**src/rtl/word_narrow_16.sv**
```systemverilog
// word_narrow_16: accepts a 32-bit word and emits it on a 16-bit stream.
// Word mode (in_mode=0) sends two halfword beats; LOW_FIRST sets their order.
// Half mode (in_mode=1) sends one beat narrowed to signed 16 bits. An
// overflow is flagged on that beat and latched into ovf_sticky.
// Build option: define WORD_NARROW_SAT_EN to saturate overflowing half-mode
// beats. Without it, the low halfword is passed through (truncation).
module word_narrow_16 #(
    parameter bit LOW_FIRST = 1'b1
) (
    input  logic        clk,
    input  logic        rst_n,
    input  logic        in_valid,
    output logic        in_ready,
    input  logic [31:0] in_data,
    input  logic        in_mode,
    output logic        out_valid,
    input  logic        out_ready,
    output logic [15:0] out_data,
    output logic        out_last,
    output logic        out_ovf,
    output logic        ovf_sticky,
    input  logic        ovf_clr
);

    localparam logic [1:0] IDLE  = 2'd0;
    localparam logic [1:0] BEAT0 = 2'd1;
    localparam logic [1:0] BEAT1 = 2'd2;

    logic [1:0]  state_r;
    logic [1:0]  state_next_s;
    logic [31:0] data_r;
    logic        mode_r;
    logic        ovf_r;
    logic        ovf_sticky_r;
    logic        accept_s;
    logic        beat_hs_s;

    // A word fits in signed 16 bits only when its upper half is pure sign extension.
    function automatic logic half_ovf(input logic [31:0] d);
        half_ovf = (d[31:16] != {16{d[15]}});
    endfunction

    // Produces the single half-mode beat from the captured word.
    function automatic logic [15:0] narrow_half(input logic [31:0] d);
`ifdef WORD_NARROW_SAT_EN
        if (half_ovf(d)) begin
            narrow_half = d[31] ? 16'h8000 : 16'h7FFF;
        end else begin
            narrow_half = d[15:0];
        end
`else
        narrow_half = d[15:0];
`endif
    endfunction

    assign in_ready   = (state_r == IDLE);
    assign out_valid  = (state_r == BEAT0) || (state_r == BEAT1);
    assign accept_s   = in_valid && in_ready;
    assign beat_hs_s  = out_valid && out_ready;
    assign ovf_sticky = ovf_sticky_r;

    // Next-state logic: a beat advances only on a downstream handshake.
    always_comb begin
        state_next_s = state_r;
        case (state_r)
            IDLE: begin
                if (accept_s) begin
                    state_next_s = BEAT0;
                end else begin
                    state_next_s = IDLE;
                end
            end
            BEAT0: begin
                if (out_ready) begin
                    state_next_s = mode_r ? IDLE : BEAT1;
                end else begin
                    state_next_s = BEAT0;
                end
            end
            BEAT1: begin
                if (out_ready) begin
                    state_next_s = IDLE;
                end else begin
                    state_next_s = BEAT1;
                end
            end
            default: state_next_s = IDLE;
        endcase
    end

    // State and capture registers. A reset drops any word that is in progress.
    always_ff @(posedge clk) begin
        if (!rst_n) begin
            state_r <= IDLE;
            data_r  <= 32'h0000_0000;
            mode_r  <= 1'b0;
            ovf_r   <= 1'b0;
        end else begin
            state_r <= state_next_s;
            if (accept_s) begin
                data_r <= in_data;
                mode_r <= in_mode;
                ovf_r  <= in_mode && half_ovf(in_data);
            end else begin
                data_r <= data_r;
                mode_r <= mode_r;
                ovf_r  <= ovf_r;
            end
        end
    end

    // Sticky overflow flag. A clear wins over a simultaneous set.
    always_ff @(posedge clk) begin
        if (!rst_n) begin
            ovf_sticky_r <= 1'b0;
        end else if (ovf_clr) begin
            ovf_sticky_r <= 1'b0;
        end else if (beat_hs_s && out_ovf) begin
            ovf_sticky_r <= 1'b1;
        end else begin
            ovf_sticky_r <= ovf_sticky_r;
        end
    end

    // Beat decode from state and captured word. Outputs are all zero when no beat is offered.
    always_comb begin
        out_data = 16'h0000;
        out_last = 1'b0;
        out_ovf  = 1'b0;
        case (state_r)
            BEAT0: begin
                if (mode_r) begin
                    out_data = narrow_half(data_r);
                    out_last = 1'b1;
                    out_ovf  = ovf_r;
                end else begin
                    out_data = LOW_FIRST ? data_r[15:0] : data_r[31:16];
                    out_last = 1'b0;
                    out_ovf  = 1'b0;
                end
            end
            BEAT1: begin
                out_data = LOW_FIRST ? data_r[31:16] : data_r[15:0];
                out_last = 1'b1;
                out_ovf  = 1'b0;
            end
            default: begin
                out_data = 16'h0000;
                out_last = 1'b0;
                out_ovf  = 1'b0;
            end
        endcase
    end

endmodule

```
**config.mk**
```make
export PLATFORM = asap7
export DESIGN_NAME = word_narrow_16
export DESIGN_NICKNAME = d
export VERILOG_FILES = /design/src/rtl/word_narrow_16.sv
export SDC_FILE = /design/constraint.sdc
export NUM_CORES = 1
export LEC_CHECK = 0
export BUFFER_PORTS_ARGS = -buffer_cell BUFx2_ASAP7_75t_R
export CORE_MARGIN = 1
export CORE_UTILIZATION = 35
export CORNER = TC
export CTS_CLUSTER_SIZE = 30
export DETAILED_ROUTE_END_ITERATION = 7
export HOLD_SLACK_MARGIN = 5.0
export PLACE_DENSITY_LB_ADDON = 0.2
export REMOVE_ABC_BUFFERS = 1
export SETUP_SLACK_MARGIN = 5.0
export SLEW_MARGIN = 20
export SYNTH_ARGS = -nofsm -noshare
export SYNTH_HDL_FRONTEND = slang
export SYNTH_SLANG_ARGS = --single-unit
```
**constraint.sdc**
```tcl
# times in ps, capacitances in fF
create_clock -name clk -period 258 [get_ports clk]
set_input_delay 12.9 -clock clk [delete_from_list [all_inputs] [get_ports clk]]
set_output_delay 12.9 -clock clk [all_outputs]
set_load 1 [all_outputs]
```
==> metrics.cfg, run 1 <==
[synthesis]
synth_cell_types=26
synthTopCellsByArea=DFFHQNx1, OA211x2, NAND2x1, OAI22x1, BUFx3
syn_inst=172
ys_seq_area_share_pct=43.2
synth_seq_cells=37
yosys.area.top_type=DFFHQNx1
synth-xor-area-share_pct=0
synth_simple_gate_area_share_pct=21.9
synth_fa_ha_area_share_pct=0
synth_area_um2=25.0
syn_avg_cell_area_um2=0.145
synth_comb_area_leader=compound AO/OA/AOI/OAI gates
ys_warn_count=1
synth_top_area_share_pct=43.2
synth_compound_gate_area_share_pct=27.8

[global_route]
grt_max_degree=67
grt_use_total_pct=6.24
grt_overflow=0
grt_pass1_vias=2049
grt_pass1_wl_um=874

[cells_and_area]
synthToLayoutAreaGrowth_pct=43.5
fill_cells=385
final_area_um2=35.9
fin_util_pct=52.9
layout.nets=332
final_layout_size_suffix_gt1_share_pct=60.7
n_antenna_cell=0
fin_cells=355

[clocking]
path_clk_slew_ps=35
cts.path.max_buffers=2
clock_sinks=37
clkLatencyLatePin_ps=51
cts_root_buffer=BUFx2
cts.htree.levels=2
cts-buffers-inserted=5
cts_tree=done

[die]
dieArea_um2=109
io_pins=59
row_count=30
design.core.area_um2=67.8
start_util_pct=36.8
fp.dieW_um=10.4
die_h_um=10.4

[critical_path]
cp_max_fo=66
start_kind=flop
cp-end-kind=flop
crit_type=reg2reg
worstPathRequired_ps=299
crit_start=state_r[0]$_SDFF_PN0_
timing.rr.start=state_r[0]$_SDFF_PN0_
cp_data_arrival_time_ps=287

[timing]
rsz0062_at_grt=yes
setup-tns-final_ps=0
finalHoldViolCount=0
setup_viol=0
period_needed_ps=246
slew_headroom_pct=66.3
drv_slew=0
fin_skew_ps=2.55
layout_setup_ws_ps=11.9
fmax_ghz=4.06
fin_crit_sh_pct=95.4
worst_pin_slew_ps=108

[power]
vdd_drop_max_v=0.00294
p_leak_nw=30.2
p_per_area_nw_per_um2=10800

[route]
wl_um=549
drt_iter0_drc=33
drcViolationCount=0
drt_pass1_iterations=2
vias_per_cell=5.95
route.vias.total=2113
wl_per_cell_um=1.55
antenna_left=0

[placement]
gp_congestion=0.509
io_buffers=58
dpl.cell_count=281
hpwl_um=362
dpl-instance-area_um2=30.1
dp_slack_ps=40.0

[outcome]
outcome=completed

[flow_run]
max_cap_viol_count=0

[min_path]
min_from=in_data[16]
hp-class=in2reg

-- final cells by class --
cell class                      count  area [µm²]  area share, %
Multi-Input combinational cell    114        12.4           34.6
Sequential cell                    37        10.8           30.1
Timing Repair Buffer              130        9.99           27.9
Tap cell                           60        1.75           4.88
Clock buffer                        7       0.554           1.55
Inverter                            6       0.277          0.773
Clock inverter                      1      0.0729          0.203
-- state kept, by name, indices dropped and copies added, names as in the netlist --
signal and count:
data_r 32, ovf_r 1, state_r 2, ovf_sticky 1, mode_r 1
-- final timing paths --
| check | endpoint | slack, ps | cells after the start |
|---|---|---|---|
| setup / recovery | data_r[13]$_SDFFE_PN0P_ | 12 | 6 |
| hold / removal | data_r[16]$_SDFFE_PN0P_ | 7 | 3 |
| setup reg to reg | data_r[13]$_SDFFE_PN0P_ | 12 | 6 |
| hold reg to reg | ovf_r$_SDFFE_PN0P_ | 71 | 2 |
-- per-stage QoR --
stage / hold WS (ps) / total power, mW
finish: 7.41 / 0.386
detailed placement: 48.8 / 0.284
global route: 5.00 / 0.398
floorplan: 15.5 / 0.258
CTS: 5.10 / 0.382
global placement: 48.6 / 0.284
-- logic make-up after synthesis --
group,count (synthesis)
buf+inv,21
compound gates,56
flops,37
simple gates,58
-- synth_stat cells (all sizes together) --
library cell	count
DFFHQN	37
NAND2	35
OA211	34
OAI22	16
BUF	15
INV	6
AND4	4
OR4	4
AND2	3
AND3	3
OR3	3
AO21	2
NAND3	2
NOR2	2
AND5	1
AO22	1
AO32	1
OA21	1
OAI21	1
OR2	1
-- layer usage --
| layer | vias up | track usage, % | routed length [µm] |
|---|---|---|---|
| M1 | 874 | - | - |
| M2 | 1093 | 13.8 | 220 |
| M3 | 109 | 11.1 | 248 |
| M4 | 37 | 2.79 | 45 |
| M5 | 0 | 3.21 | 35 |
| M6 | 0 | 0 | 0 |
| M7 | - | 0 | 0 |
-- repair_timing --
action / CTS / global route
hold buffers: 52 / 11
gates resized for setup: 1 / 8
endpoints found under the setup margin: 19 / 22
setup buffers: 1 / 2
pin swaps: 0 / 3
hold endpoints to repair: 37 / 11
-- power breakdown --
part,internal [mW],leakage (nW),switching [mW]
Sequential,0.188,8.37,0.0133
Combinational,0.0549,21.2,0.0411
Clock,0.0322,0.622,0.0569
Total,0.275,30.2,0.111
-- layout by cell type (no fill, tap or decap) --
master,instances
BUFx2,127
DFFHQNx1,37
NAND2x1,34
OA211x2,34
OAI22x1,16
INVx1,5
AND4x1,4
OR4x1,4
BUFx6f,4
OR3x1,3
AND3x1,3
BUFx3,3
NOR2x1,2
AO21x1,2
AND2x2,2
NAND3x1,2
INVx2,1
OR2x2,1
AND2x4,1
OAI21x1,1
NAND2x2,1
OA21x2,1
AO22x1,1
AO32x1,1
AND5x1,1
BUFx4f,1
INVx3,1
BUFx10,1
BUFx5,1
-- worst max-delay path: stages, from the launching register on --
cell,delay [ps]
DFFHQNx1,64
BUFx3,26
AND2x4,22
NAND2x2,9
BUFx10,32
NAND2x1,25
OA211x2,30
(Power assumes the default switching activity.)
==> run 2: changes to the inputs <==
--- a/constraint.sdc
+++ b/constraint.sdc
@@ -4,2 +4,2 @@
 set_output_delay 12.9 -clock clk [all_outputs]
-set_load 1 [all_outputs]
+set_load 0.5 [all_outputs]
==> metrics.cfg, run 2 (synthesis gave the netlist of run 1 again) <==
[outcome]
outcome=completed  ; unchanged

[timing]
rsz0062_at_grt=yes  ; unchanged
fin_crit_sh_pct=95.5  ; was 95.4%
drv_slew=0  ; unchanged
fin_skew_ps=4.64  ; was 2.55 ps
period_needed_ps=246  ; about the same
slew_headroom_pct=63.8  ; was 66.3%
whs_ps=8.54  ; was 7.41 ps
setup_viol=0  ; unchanged
worst_pin_slew_ps=116  ; was 108 ps
finalHoldViolCount=0  ; unchanged
fmax_ghz=4.06  ; about the same

[clocking]
path_clk_slew_ps=34  ; was 35 ps
cts-buffers-inserted=5  ; unchanged
cts.path.max_buffers=2  ; unchanged
cts_root_buffer=BUFx2  ; unchanged
clock_sinks=37  ; unchanged
clkLatencyLatePin_ps=52  ; was 51 ps
cts_tree=done  ; unchanged
cts.htree.levels=2  ; unchanged

[cells_and_area]
largest_reg_flops=32  ; unchanged
final_common_cell=BUFx2  ; unchanged
fin_cells=359  ; was 355
final_cell_mix=BUFx2, DFFHQNx1, OA211x2  ; was BUFx2, DFFHQNx1, NAND2x1, OA211x2, OAI22x1
largestRegisters=data_r: 32 flops, state_r: 2 flops  ; unchanged
layout.nets=337  ; was 332
final_layout_size_suffix_gt1_share_pct=61.5  ; was 60.7%
n_antenna_cell=0  ; unchanged
synthToLayoutAreaGrowth_pct=47.7  ; was 43.5%
largest-register=data_r  ; unchanged

[critical_path]
crit_family=buffers and inverters  ; was flip-flops
start_kind=flop  ; unchanged
crit_buf_inv=3  ; was 2
cp_max_fo=5  ; was 66
rr_worst_depth=6  ; unchanged
r2r_slack_ps=21  ; was 12 ps
slowest_delay_ps=60  ; was 64 ps
worstPathRequired_ps=245  ; was 299 ps
crit_slowest_cell=DFFHQNx1  ; unchanged
r2r_end=data_r[27]$_SDFFE_PN0P_  ; was data_r[13]$_SDFFE_PN0P_
cp-end-kind=output port  ; was flop
timing.rr.start=state_r[0]$_SDFF_PN0_  ; unchanged
cp_data_arrival_time_ps=234  ; was 287 ps
path_cells=BUFx3 > OR2x6 > BUFx4f > OAI22x1 > BUFx2  ; was BUFx3 > AND2x4 > NAND2x2 > BUFx10 > NAND2x1 > OA211x2
crit_type=reg2out  ; was reg2reg
cp.depth=5  ; was 6

[die]
dieArea_um2=109  ; unchanged
die_h_um=10.4  ; unchanged
io_pins=59  ; unchanged
design.core.area_um2=67.8  ; unchanged
row_count=30  ; unchanged
start_util_pct=36.8  ; unchanged
fp.dieW_um=10.4  ; unchanged

[min_path]
min_from=in_data[22]  ; was in_data[16]
holdPathStages=3  ; unchanged
hp-class=in2reg  ; unchanged
min_to=data_r[22]$_SDFFE_PN0P_  ; was data_r[16]$_SDFFE_PN0P_

[placement]
io_buffers=58  ; unchanged
hpwl_um=374  ; was 362 µm
dpl.cell_count=284  ; was 281
gp_congestion=0.509  ; about the same

[global_route]
grt_overflow=0  ; unchanged
grt_max_degree=39  ; was 67
grt_use_total_pct=6.27  ; was 6.24%
grt_pass1_wl_um=885  ; was 874 µm
grt_pass1_vias=2089  ; was 2049

[power]
vdd_drop_max_v=0.00280  ; was 0.00294 V
p_per_area_nw_per_um2=10500  ; was 10800 nW/µm²
p_leak_nw=32.9  ; was 30.2 nW
power_mw=0.387  ; was 0.386 mW

[flow_run]
max_cap_viol_count=0  ; unchanged

[route]
m2Wirelength_um=228  ; was 220 µm
antenna_left=0  ; unchanged
vias_per_cell=6.03  ; was 5.95
drcViolationCount=0  ; unchanged
drt_pass1_iterations=2  ; unchanged
dr_wl_m3_um=268  ; was 248 µm
dr_wl_m4_um=46  ; was 45 µm
drt_iter0_drc=60  ; was 33
wl_um=582  ; was 549 µm
route.vias.total=2164  ; was 2113
wl_per_cell_um=1.62  ; was 1.55 µm

run 2: timing repair:
item,4_1_cts,5_1_grt
setup buffers,2,4
setup endpoints to repair,19,19
pin swaps,0,5
hold buffers,51,10
resized for setup,3,18
hold endpoints to repair,37,10
gates cloned,0,1
run 2: tightest hold or removal path, stage by stage:
cell and delay (ps):
BUFx2 15, BUFx2 19, OA211x2 30
run 2: power breakdown:
group	switching, mW	internal [mW]	leakage (nW)
combinational	0.0422	0.0588	24.0
sequential	0.0132	0.188	8.37
clock	0.0541	0.0307	0.546
total	0.110	0.277	32.9
run 2: area by class of cell:
type	instances	area [µm²]
Fill cell	386	30.9
Multi-Input combinational cell	114	12.6
Timing Repair Buffer	135	10.9
Sequential cell	37	10.8
Tap cell	60	1.75
Clock buffer	7	0.554
Inverter	6	0.277
run 2: how the worst max path moves through the flow:
stage	startpoint	endpoint	slack [ps]
after floorplan	state_r[1]$_SDFF_PN0_	data_r[0]$_SDFFE_PN0P_	-20
after detailed placement	state_r[0]$_SDFF_PN0_	data_r[26]$_SDFFE_PN0P_	38
final	state_r[1]$_SDFF_PN0_	out_data[5]	12
after global routing	state_r[1]$_SDFF_PN0_	out_data[5]	2
after CTS	state_r[1]$_SDFF_PN0_	out_data[10]	5
after global placement	state_r[0]$_SDFF_PN0_	data_r[18]$_SDFFE_PN0P_	42
run 2: per-layer routing:
| layer | vias up | GRT usage, % | part of all wire, % |
|---|---|---|---|
| M7 | - | 0 | 0 |
| M6 | 0 | 0 | 0 |
| M5 | 0 | 3.21 | 6.5 |
| M4 | 38 | 2.79 | 7.9 |
| M3 | 111 | 11.3 | 46 |
| M2 | 1132 | 13.7 | 39 |
| M1 | 883 | - | - |
run 2: through the flow:
stage | util (%) | setup TNS (ps) | cell area, µm² | setup slack, ps
floorplan | - | -677 | 23.5 | -20.4
global placement | 44.9 | 0 | 30.5 | 41.7
detailed placement | 44.9 | 0 | 30.5 | 38.5
CTS | 51.6 | 0 | 35.0 | 4.71
global route | 54.4 | 0 | 36.9 | 2.44
finish | 54.4 | 0 | 36.9 | 11.5
==> run 3: changes to the inputs <==
Clock period 258 ps to 210 ps, I/O delays scaled along.
==> metrics.cfg, run 3 (synthesis gave the netlist of run 1 again) <==
[die]
row_count=30  ; unchanged
die_h_um=10.4  ; unchanged
dieArea_um2=109  ; unchanged
design.core.area_um2=67.8  ; unchanged
fp.dieW_um=10.4  ; unchanged
start_util_pct=36.8  ; unchanged
io_pins=59  ; unchanged

[route]
wl_um=631  ; was 582 µm
wl_per_cell_um=1.66  ; was 1.62 µm
antenna_left=0  ; unchanged
drt_iter0_drc=12  ; was 60
route.vias.total=2273  ; was 2164
drcViolationCount=0  ; unchanged
vias_per_cell=5.97  ; was 6.03
drt_pass1_iterations=3  ; was 2

[timing]
setup_viol=43  ; was 0
fin_skew_ps=5.10  ; was 4.64 ps
layout_setup_ws_ps=-30.1  ; was 11.5 ps
finalHoldViolCount=0  ; unchanged
drv_slew=0  ; unchanged
fin_crit_sh_pct=114
period_needed_ps=240
worst_pin_slew_ps=70.0  ; was 116 ps
slew_headroom_pct=78.1  ; was 63.8%
rsz0062_at_grt=yes  ; unchanged
setup-tns-final_ps=-881  ; was 0 ps
fmax_ghz=4.17

[clocking]
cts.htree.levels=2  ; unchanged
cts.path.max_buffers=2  ; unchanged
path_clk_slew_ps=36  ; was 34 ps
clock_sinks=37  ; unchanged
cts_tree=done  ; unchanged
cts_root_buffer=BUFx2  ; unchanged
clkLatencyLatePin_ps=53  ; was 52 ps
cts-buffers-inserted=5  ; unchanged

[critical_path]
crit_type=reg2out  ; unchanged
crit_family=buffers and inverters  ; unchanged
cp-end-kind=output port  ; unchanged
cp_data_arrival_time_ps=230  ; was 234 ps
worstPathRequired_ps=200  ; was 245 ps
path_cells=BUFx3 > OR2x6 > BUFx6f > OAI22x1 > BUFx2  ; was BUFx3 > OR2x6 > BUFx4f > OAI22x1 > BUFx2
start_kind=flop  ; unchanged
crit_buf_inv=3  ; unchanged
crit_slowest_cell=DFFHQNx1  ; unchanged
cp_max_fo=5  ; unchanged
slowest_delay_ps=60  ; about the same

[cells_and_area]
final_cell_mix=BUFx2, DFFHQNx1, OA211x2  ; unchanged
n_antenna_cell=0  ; unchanged
largest_reg_flops=32  ; unchanged
final_layout_size_suffix_gt1_share_pct=66.4  ; was 61.5%
layout.nets=358  ; was 337
largest-register=data_r  ; unchanged
final_common_cell=BUFx2  ; unchanged
fin_util_pct=58.6  ; was 54.4%
largestRegisters=data_r: 32 flops, state_r: 2 flops  ; unchanged
synthToLayoutAreaGrowth_pct=59.1  ; was 47.7%

[placement]
io_buffers=58  ; unchanged
hpwl_um=387  ; was 374 µm
gp_congestion=0.522  ; was 0.509

[outcome]
violations=setup timing
outcome=complete, but fails checks  ; was completed

[global_route]
grt_max_degree=25  ; was 39
grt_pass1_vias=2241  ; was 2089
grt_overflow=0  ; unchanged
grt_pass1_wl_um=970  ; was 885 µm
grt_use_total_pct=6.83  ; was 6.27%

[flow_run]
max_cap_viol_count=0  ; unchanged

[power]
p_leak_nw=36.4  ; was 32.9 nW
p_per_area_nw_per_um2=12700  ; was 10500 nW/µm²
vdd_drop_max_v=0.00344  ; was 0.00280 V

[min_path]
hp-class=in2reg  ; unchanged

run 3: tightest hold or removal path: stages:
cell and delay, ps:
BUFx2 13, BUFx2 20, NOR2x1 11, OA21x2 24
run 3: per-layer routing:
layer | vias to the layer above | track usage (%) | wire [µm]
M3 | 130 | 12.9 | 298
M6 | 0 | 0 | 0
M1 | 926 | - | -
M2 | 1180 | 15.1 | 247
M5 | 0 | 2.83 | 30
M4 | 37 | 2.72 | 54
M7 | - | 0 | 0
run 3: area by class of cell:
class                   instances  area, µm²
fillers                       396       28.1
inverters                       6      0.277
clock buffers                   6      0.437
repair buffers                156       13.3
clock inverters                 2      0.175
well taps                      60       1.75
multi-input cells             114       13.0
flip-flops and latches         37       10.8
run 3: stage by stage:
stage	cells	area [µm²]	power [mW]	setup WS, ps	hold slack, ps
floorplan	157	23.5	0.315	-68.4	13.1
global placement	285	30.6	0.352	14.4	46.1
CTS	369	37.3	0.481	-28.1	5.02
finish	381	39.7	0.505	-30.1	7.90
global route	381	39.7	0.519	-37.8	7.38
detailed placement	285	30.6	0.352	12.8	46.4
run 3: power breakdown:
group,leakage [nW],internal (mW),switching (mW)
Combinational,27.4,0.0890,0.0587
Sequential,8.37,0.230,0.0173
Clock,0.614,0.0341,0.0753
Total,36.4,0.354,0.151
run 3: worst paths after layout:
path | start | slack [ps] | depth (start not counted) | end
hold reg to reg | ovf_sticky$_SDFFE_PP0P_ | 75 | 2 | ovf_sticky$_SDFFE_PP0P_
hold / removal | out_ready | 8 | 4 | state_r[1]$_SDFF_PN0_
setup / recovery | state_r[1]$_SDFF_PN0_ | -30 | 5 | out_data[8]
setup reg to reg | state_r[0]$_SDFF_PN0_ | -22 | 7 | data_r[15]$_SDFFE_PN0P_
run 3: repair_timing:
| item | in CTS | in global routing |
|---|---|---|
| hold endpoints to repair | 37 | 3 |
| setup buffers | 4 | 2 |
| setup endpoints to repair | 19 | 51 |
| cloned | 3 | 7 |
| hold buffers | 69 | 3 |
| pin swaps | 0 | 1 |
| resized for setup | 14 | 32 |
